**config.mk**
```make
export PLATFORM = asap7
export DESIGN_NAME = lstm_seq_scheduler
export DESIGN_NICKNAME = d
export VERILOG_FILES = /design/src/rtl/lstm_pkg.sv /design/src/rtl/lstm_seq_scheduler.sv
export SDC_FILE = /design/constraint.sdc
export NUM_CORES = 1
export LEC_CHECK = 0
export CAP_MARGIN = 20
export CORE_ASPECT_RATIO = 1.25
export CORE_MARGIN = 2
export CORE_UTILIZATION = 37
export CORNER = BC
export DETAILED_ROUTE_END_ITERATION = 6
export DONT_BUFFER_PORTS = 1
export HOLD_SLACK_MARGIN = 3.0
export PLACE_DENSITY_LB_ADDON = 0.12
export SLEW_MARGIN = 10
export SYNTH_ARGS = -nofsm -noshare
export SYNTH_HDL_FRONTEND = slang
export SYNTH_SLANG_ARGS = --single-unit
```
**constraint.sdc**
```tcl
# times in ps, capacitances in fF
create_clock -name clk -period 270 [get_ports clk]
set_input_delay 54 -clock clk [delete_from_list [all_inputs] [get_ports clk]]
set_output_delay 54 -clock clk [all_outputs]
set_load 0.5 [all_outputs]
```
**src/rtl/lstm_pkg.sv**
```systemverilog
// Shared types for the Q6.11 LSTM blocks.
//   WIDTH / FRAC : data word width and fraction bits of the signed Q6.11 format
//   q6_11_t      : one signed Q6.11 data word
//   lstm_sched_state_t : sequence scheduler FSM states
package lstm_pkg;

  localparam int WIDTH = 18;
  localparam int FRAC  = 11;

  typedef logic signed [17:0] q6_11_t;

  typedef enum logic [1:0] {
    IDLE  = 2'd0,
    FETCH = 2'd1,
    EVAL  = 2'd2,
    DONE  = 2'd3
  } lstm_sched_state_t;

endpackage

```
**src/rtl/lstm_seq_scheduler.sv**
```systemverilog
// lstm_seq_scheduler
//   Time-multiplexes one stateless Q6.11 LSTM core over a runtime-length input
//   sequence. Owns the recurrent c/h registers, accepts x_t over a valid/ready
//   port, presents x/c_prev/h_prev to the core, captures the core's c_new/h_new
//   CORE_LAT cycles later and returns the final c/h over a valid/ready port.
// Ports
//   clk, rst_n               clock (rising edge), async active-low reset
//   start, seq_len, c0, h0   sequence request (sampled only when accepted in IDLE)
//   busy                     high in every state except IDLE
//   err_len                  1-cycle pulse on start with seq_len outside 1..MAX_STEPS
//   x_valid, x_data, x_ready input sample stream
//   step_idx                 0-based index of the current step
//   core_x/c_prev/h_prev     to the core (straight from registers)
//   core_c_new/h_new         from the core
//   res_valid, res_ready     result handshake
//   c_out, h_out             final state (straight from registers)
module lstm_seq_scheduler #(
  parameter int WIDTH     = lstm_pkg::WIDTH,
  parameter int FRAC      = lstm_pkg::FRAC,
  parameter int MAX_STEPS = 16,
  parameter int CORE_LAT  = 1
) (
  input  logic                                 clk,
  input  logic                                 rst_n,
  input  logic                                 start,
  input  logic [$clog2(MAX_STEPS+1)-1:0]       seq_len,
  input  logic signed [WIDTH-1:0]              c0,
  input  logic signed [WIDTH-1:0]              h0,
  output logic                                 busy,
  output logic                                 err_len,
  input  logic                                 x_valid,
  input  logic signed [WIDTH-1:0]              x_data,
  output logic                                 x_ready,
  output logic [$clog2(MAX_STEPS)-1:0]         step_idx,
  output logic signed [WIDTH-1:0]              core_x,
  output logic signed [WIDTH-1:0]              core_c_prev,
  output logic signed [WIDTH-1:0]              core_h_prev,
  input  logic signed [WIDTH-1:0]              core_c_new,
  input  logic signed [WIDTH-1:0]              core_h_new,
  output logic                                 res_valid,
  input  logic                                 res_ready,
  output logic signed [WIDTH-1:0]              c_out,
  output logic signed [WIDTH-1:0]              h_out
);
  import lstm_pkg::*;

  localparam int LEN_W  = $clog2(MAX_STEPS + 1);
  localparam int IDX_W  = $clog2(MAX_STEPS);
  localparam int WAIT_W = (CORE_LAT < 2) ? 1 : $clog2(CORE_LAT + 1);

  localparam logic [LEN_W-1:0]  MAX_LEN  = LEN_W'(MAX_STEPS);
  localparam logic [WAIT_W-1:0] LAT_LOAD = WAIT_W'(CORE_LAT);
  localparam logic [WAIT_W-1:0] WAIT_ONE = WAIT_W'(1);

  lstm_sched_state_t r_state, w_next;

  logic signed [WIDTH-1:0] r_x, r_c, r_h;
  logic [IDX_W-1:0]        r_step;
  logic [LEN_W-1:0]        r_len;
  logic [WAIT_W-1:0]       r_wait;
  logic                    r_err_len, r_x_ready, r_res_valid, r_busy;

  logic w_len_ok, w_accept, w_sample, w_settled, w_last;

  assign w_len_ok  = (seq_len != '0) && (seq_len <= MAX_LEN);
  assign w_accept  = (r_state == IDLE) && start && w_len_ok;
  assign w_sample  = (r_state == FETCH) && x_valid;
  assign w_settled = (r_state == EVAL) && (r_wait == WAIT_ONE);
  // len is at least 1 once accepted, so len-1 always fits the step index width.
  assign w_last    = (r_step == IDX_W'(r_len - LEN_W'(1)));

  always_ff @(posedge clk or negedge rst_n) begin
    if (!rst_n) r_state <= IDLE;
    else        r_state <= w_next;
  end

  always_comb begin
    w_next = r_state;
    unique case (r_state)
      IDLE:  if (w_accept)  w_next = FETCH;
      FETCH: if (x_valid)   w_next = EVAL;
      EVAL:  if (w_settled) w_next = w_last ? DONE : FETCH;
      DONE:  if (res_ready) w_next = IDLE;
      default: w_next = IDLE;
    endcase
  end

  // Handshake/status flags are registered from the next state so every output
  // comes straight from a flop.
  always_ff @(posedge clk or negedge rst_n) begin
    if (!rst_n) begin
      r_x_ready   <= 1'b0;
      r_res_valid <= 1'b0;
      r_busy      <= 1'b0;
      r_err_len   <= 1'b0;
    end else begin
      r_x_ready   <= (w_next == FETCH);
      r_res_valid <= (w_next == DONE);
      r_busy      <= (w_next != IDLE);
      r_err_len   <= (r_state == IDLE) && start && !w_len_ok;
    end
  end

  always_ff @(posedge clk or negedge rst_n) begin
    if (!rst_n) begin
      r_x    <= '0;
      r_c    <= '0;
      r_h    <= '0;
      r_step <= '0;
      r_len  <= '0;
      r_wait <= '0;
    end else begin
      if (w_accept) begin
        r_c    <= c0;
        r_h    <= h0;
        r_len  <= seq_len;
        r_step <= '0;
      end
      if (w_sample) begin
        r_x    <= x_data;
        r_wait <= LAT_LOAD;
      end
      if (r_state == EVAL) begin
        r_wait <= r_wait - WAIT_ONE;
        if (w_settled) begin
          r_c <= core_c_new;
          r_h <= core_h_new;
          if (!w_last) r_step <= r_step + IDX_W'(1);
        end
      end
    end
  end

  assign busy        = r_busy;
  assign err_len     = r_err_len;
  assign x_ready     = r_x_ready;
  assign step_idx    = r_step;
  assign core_x      = r_x;
  assign core_c_prev = r_c;
  assign core_h_prev = r_h;
  assign res_valid   = r_res_valid;
  assign c_out       = r_c;
  assign h_out       = r_h;

endmodule

```
==> flow_metrics.env, run 1 <==
export IMPL_ys_types=27
export IMPL_relSlewSlack_pct=68.4
export IMPL_diodes=0
export IMPL_worstPathArrival_ps=266
export IMPL_root_buffer="BUFx4"
export IMPL_synth_top_cells_by_count="104 x INVx1, 69 x DFFASRHQNx1, 45 x BUFx2"
export IMPL_reg2reg_depth=5
export IMPL_p_leak_uw=0.0285
export IMPL_async_flop_share_pct=100
export IMPL_dr_pass1_iters=4
export IMPL_die_y_um=17.8
export IMPL_clk_path_buf_depth=2
export IMPL_ctsHtreeMaxLevel=3
export IMPL_vias_per_cell=6.48
export IMPL_numCtsBuffers=9
export IMPL_yosysWarnings=1
export IMPL_placed_area_um2=58.8
export IMPL_cts_clk_slew_worst_paths_ps=18
export IMPL_core_um2=148
export IMPL_grt_ovfl_total=0
export IMPL_num_rows=50
export IMPL_multi_input_area_um2=21.1
export IMPL_avgSynthCellArea_um2=0.129
export IMPL_fmax_mhz=4310
export IMPL_fin_area_um2=61.7
export IMPL_synth_top_area_cell="DFFASRHQNx1"
export IMPL_power_per_cell_area_nw_per_um2=31000
export IMPL_start_util_pct=38.2
export IMPL_dp_final_hpwl_um=1040
export IMPL_hold_class="in -> reg"
export IMPL_status="completed"
export IMPL_r2r_start="r_state[1]"
export IMPL_post_route_util_pct=41.7
export IMPL_cts_tree="done"
export IMPL_syn_to_final_growth_pct=9.12
export IMPL_grtUsageTotal_pct=5.82
export IMPL_syn_inst=437
export IMPL_synth_top_flop_cell="DFFASRHQNx1"
export IMPL_synth_most_common_cell="INVx1"
export IMPL_post_route_min_period_ps=232
export IMPL_io_pins=198
export IMPL_grt_max_degree=70
export IMPL_end_kind="register"
export IMPL_rsz0062_at_grt="no"
export IMPL_insertion_delay_ps=47
export IMPL_drc=0
export IMPL_portBuffers=0
export IMPL_synth_area_top_cells="DFFASRHQNx1 46%, INVx1 8.0%, AOI21x1 7.6%"
export IMPL_slew_violations=0
export IMPL_ant_nets=0
export IMPL_r2r_end="c_out[0]"
export IMPL_crit_path_start_kind="register"
export IMPL_gp_routability_congestion=0.535
export IMPL_clock_sinks=69
export IMPL_drt_total_wl_um=1350
export IMPL_placed_cells=557
export IMPL_stdcell_count=584
export IMPL_fin_skew_ps=3.22
export IMPL_grt_pass1_wl_um=1980
export IMPL_hold_start="x_data[17]"
export IMPL_grt_pass1_vias=3487
export IMPL_endpoint="c_out[0]"
export IMPL_worst_ep_required_time_ps=303
export IMPL_holdBufCountCts=1
export IMPL_routedWlPerCell_um=2.30
export IMPL_dieArea_um2=268
export IMPL_cts_setup_buffers=0
export IMPL_ctsResizeCount=0
export IMPL_drv_cap=0
export IMPL_yosysSeqAreaShare_pct=46.2
export IMPL_peakVddDrop_uv=8160
export IMPL_drive_above_1_share_pct=19.0
export IMPL_tightest_slew_ps=101
export IMPL_drtIter0Drc=166
export IMPL_reg2reg_slack_ps=38
export IMPL_setup_viol=0
export IMPL_nets=579
export IMPL_die_x_um=15.1
export IMPL_hold_viol_final=0
export IMPL_fin_setup_tns_ps=0
export IMPL_yosys_register_bits=69
export IMPL_path_class="reg -> reg"
export IMPL_dr_total_vias=3785
export IMPL_register_area_um2=26.2
export IMPL_netlist_area_leader_share_pct=46.2
export IMPL_syn_cell_area_um2=56.6
export IMPL_crit_path_max_fanout=37
export IMPL_finalCritPeriodShare_pct=86.0
export IMPL_nFillCells=787
export IMPL_startpoint="r_state[1]"
export IMPL_p_total_uw=1920
## per-layer routing
metal / share of wire [%] / global-route usage [%] / routed length (um)
M7: 0 / 0 / 0
M6: 0 / 0 / 0
M5: 8.6 / 3.23 / 116
M4: 13 / 3.85 / 172
M3: 41 / 9.94 / 555
M2: 37 / 12.0 / 501
## stage by stage
step	setup WS (ps)	hold slack (ps)
after floorplan	65.9	37.1
after global placement	36.7	39.0
after detailed placement	34.9	39.5
after CTS	48.3	4.24
after global routing	32.0	3.01
final	37.8	6.02
## how the worst min path moves through the flow
stage                       endpoint  slack, ps  cells after the start
after global routing      core_x[12]          3                      1
after floorplan                 busy         37                      0
after detailed placement   c_out[14]         39                      1
after global placement      c_out[6]         39                      1
after CTS                  core_x[8]          4                      1
final                     core_x[17]          6                      1
## sequential cells by signal (all words and copies together) (netlist names)
| signal | flops |
|---|---|
| res_valid | 1 |
| r_state | 2 |
| r_len | 4 |
| c_out | 18 |
| x_ready | 1 |
| r_wait | 1 |
| err_len | 1 |
| core_x | 18 |
| busy | 1 |
| step_idx | 4 |
| core_h_prev | 18 |
## worst max-delay path, stage by stage, from the launching register on
cell and delay (ps):
DFFASRHQNx1 55, INVx1 20, AND3x1 23, AO21x2 40, OA211x2 51, AOI21x1 10
## cell families after synthesis
group,synth area share (%)
buffers and inverters,16.5
AO/OA/AOI/OAI,21.6
AND/OR/NAND/NOR,13.9
flip-flops,46.2
XOR/XNOR,1.70
other,0.0773
## final cells by class
type | instances | area share [%]
flip-flops and latches | 69 | 42.4
clock buffers | 11 | 2.05
repair buffers | 19 | 3.71
tie cells | 69 | 4.89
multi-input cells | 206 | 34.1
inverters | 105 | 7.46
clock inverters | 5 | 0.661
well taps | 100 | 4.72
## placed cells by master, fill, tap and decap left out, types with 2 or more instances in the layout
| master | count |
|---|---|
| AND2x2 | 5 |
| AND3x1 | 5 |
| AND4x1 | 2 |
| AO21x1 | 29 |
| AOI21x1 | 37 |
| BUFx16f | 2 |
| BUFx2 | 9 |
| BUFx3 | 3 |
| BUFx4 | 9 |
| BUFx6f | 5 |
| BUFx8 | 2 |
| DFFASRHQNx1 | 69 |
| INVx1 | 104 |
| INVx3 | 2 |
| INVx4 | 3 |
| NAND2x1 | 41 |
| NOR2x1 | 24 |
| OA211x2 | 37 |
| OA21x2 | 3 |
| OAI21x1 | 2 |
| OR3x1 | 6 |
| OR4x1 | 2 |
| TIEHIx1 | 69 |
| XNOR2x2 | 3 |
| XOR2x2 | 3 |
## power by group
part           leakage (uW)  switching [uW]  internal [uW]
logic                0.0190             450            376
registers           0.00817             159            658
clock network       0.00128             149            123
Power figures use the tool's default switching activity.
==> run 2: changes to the inputs <==
clock period = 260 ps   (was 270 ps; I/O delays follow)
==> run 2 against run 1 <==
Effect of this change: register-to-register slack worse by 3 ps; clock skew shrank 0.53 ps; cell count is 1.5% higher; global-route usage about the same; flip-flop and latch count unchanged; critical path depth did not move; clock power rose by 15%.
==> flow_metrics.env, run 2 (same netlist as run 1, synthesis figures left out) <==
export IMPL_drive_above_1_share_pct=20.5
export IMPL_grtUsageTotal_pct=5.83
export IMPL_dr_total_vias=3796
export IMPL_slew_violations=0
export IMPL_reg2reg_slack_ps=35
export IMPL_r2r_start="r_state[1]"
export IMPL_final_cell_mix="104 x INVx1, 69 x DFFASRHQNx1, 69 x TIEHIx1, 41 x NAND2x1"
export IMPL_grt_ovfl_total=0
export IMPL_nFillCells=775
export IMPL_crit_slowest_cell="DFFASRHQNx1"
export IMPL_power_per_cell_area_nw_per_um2=32100
export IMPL_drv_cap=0
export IMPL_cts_setup_buffers=0
export IMPL_p_total_uw=2010
export IMPL_hold_viol_final=0
export IMPL_placed_cells=555
export IMPL_dieArea_um2=268
export IMPL_io_pins=198
export IMPL_worstPathArrival_ps=258
export IMPL_hold_class="in -> async"
export IMPL_r2r_end="c_out[6]"
export IMPL_tightest_slew_ps=92.7
export IMPL_dp_final_hpwl_um=1040
export IMPL_fin_area_um2=62.4
export IMPL_num_rows=50
export IMPL_reg2reg_depth=5
export IMPL_routedWlPerCell_um=2.26
export IMPL_syn_to_final_growth_pct=10.3
export IMPL_status="completed"
export IMPL_path_cells="INVx1, AND3x1, AO21x2, OA211x2, AOI21x1"
export IMPL_crit_path_max_incr_delay_ps=55
export IMPL_die_x_um=15.1
export IMPL_gp_routability_congestion=0.540
export IMPL_drtIter0Drc=131
export IMPL_p_leak_uw=0.0286
export IMPL_ctsResizeCount=0
export IMPL_post_route_min_period_ps=225
export IMPL_dr_pass1_iters=2
export IMPL_fin_setup_tns_ps=0
export IMPL_crit_path_max_fanout=37
export IMPL_root_buffer="BUFx4"
export IMPL_holdBufCountCts=10
export IMPL_vias_per_cell=6.40
export IMPL_grt_pass1_vias=3424
export IMPL_register_area_um2=26.2
export IMPL_relSlewSlack_pct=71.0
export IMPL_setup_viol=0
export IMPL_clock_sinks=69
export IMPL_drc=0
export IMPL_start_util_pct=38.2
export IMPL_crit_path_start_kind="register"
export IMPL_drt_total_wl_um=1340
export IMPL_path_class="reg -> reg"
export IMPL_fmax_mhz=4440
export IMPL_fin_skew_ps=2.69
export IMPL_placed_area_um2=58.4
export IMPL_rsz0062_at_grt="no"
export IMPL_portBuffers=0
export IMPL_end_kind="register"
export IMPL_peakVddDrop_uv=7660
export IMPL_grt_pass1_wl_um=1980
export IMPL_ctsHtreeMaxLevel=3
export IMPL_numCtsBuffers=9
export IMPL_worst_ep_required_time_ps=293
export IMPL_ant_nets=0
export IMPL_cts_tree="done"
export IMPL_cts_clk_slew_worst_paths_ps=18
export IMPL_multi_input_area_um2=21.1
export IMPL_die_y_um=17.8
export IMPL_nets=588
export IMPL_diodes=0
export IMPL_layout_commonest_cell="INVx1"
export IMPL_insertion_delay_ps=47
export IMPL_core_um2=148
export IMPL_stdcell_count=593
export IMPL_grt_max_degree=70
export IMPL_finalCritPeriodShare_pct=86.6
export IMPL_clk_path_buf_depth=2
[run 2: cell types whose count changed in the layout (fill, tap and decap cells not counted), sizes merged]
cell / change
BUF: +10
INV: -1
[run 2: per-layer routing]
layer / up-vias / wire length, um / global-route usage (%)
M4: 120 / 172 / 3.58
M1: 1359 / - / -
M3: 300 / 536 / 9.71
M5: 2 / 121 / 3.38
M7: - / 0 / 0
M6: 0 / 0 / 0
M2: 2015 / 511 / 12.5
[run 2: area by class of cell]
class                   count  share of cell area, %
well taps                 100                   4.67
multi-input cells         206                   33.8
tie cells                  69                   4.84
clock inverters             4                  0.537
flip-flops and latches     69                   41.9
inverters                 105                   7.38
repair buffers             28                   4.39
clock buffers              12                   2.50
[run 2: critical path: cells and delay by family (launching register included)]
family | cells | cell delay [ps]
compound gates | 3 | 101
flops | 1 | 55
simple gates | 1 | 23
buf+inv | 1 | 20
[run 2: per-stage QoR]
stage               utilization (%)  hold WS, ps  setup WS [ps]
global route                   42.2         4.67           26.0
detailed placement             39.5         39.3           27.7
global placement               39.5         39.0           28.8
floorplan                         -         35.1           57.9
finish                         42.2         7.80           34.9
CTS                            41.2         3.03           39.9
[run 2: worst max path at each step]
| stage | start | end | slack [ps] | depth (start not counted) |
|---|---|---|---|---|
| 6_report | r_state[1] | c_out[6] | 35 | 5 |
| 5_1_grt | r_state[1] | c_out[6] | 26 | 5 |
| 4_1_cts | r_state[1] | core_h_prev[14] | 40 | 5 |
| 3_5_place_dp | seq_len[1] | core_h_prev[11] | 28 | 5 |
| 3_3_place_gp | seq_len[1] | core_h_prev[15] | 29 | 5 |
| 2_1_floorplan | seq_len[1] | c_out[0] | 58 | 7 |
[run 2: power by group]
group | switching [uW] | leakage [uW] | internal, uW
Sequential | 164 | 0.00817 | 684
Clock | 152 | 0.00154 | 161
Combinational | 464 | 0.0189 | 380
Total | 781 | 0.0286 | 1220
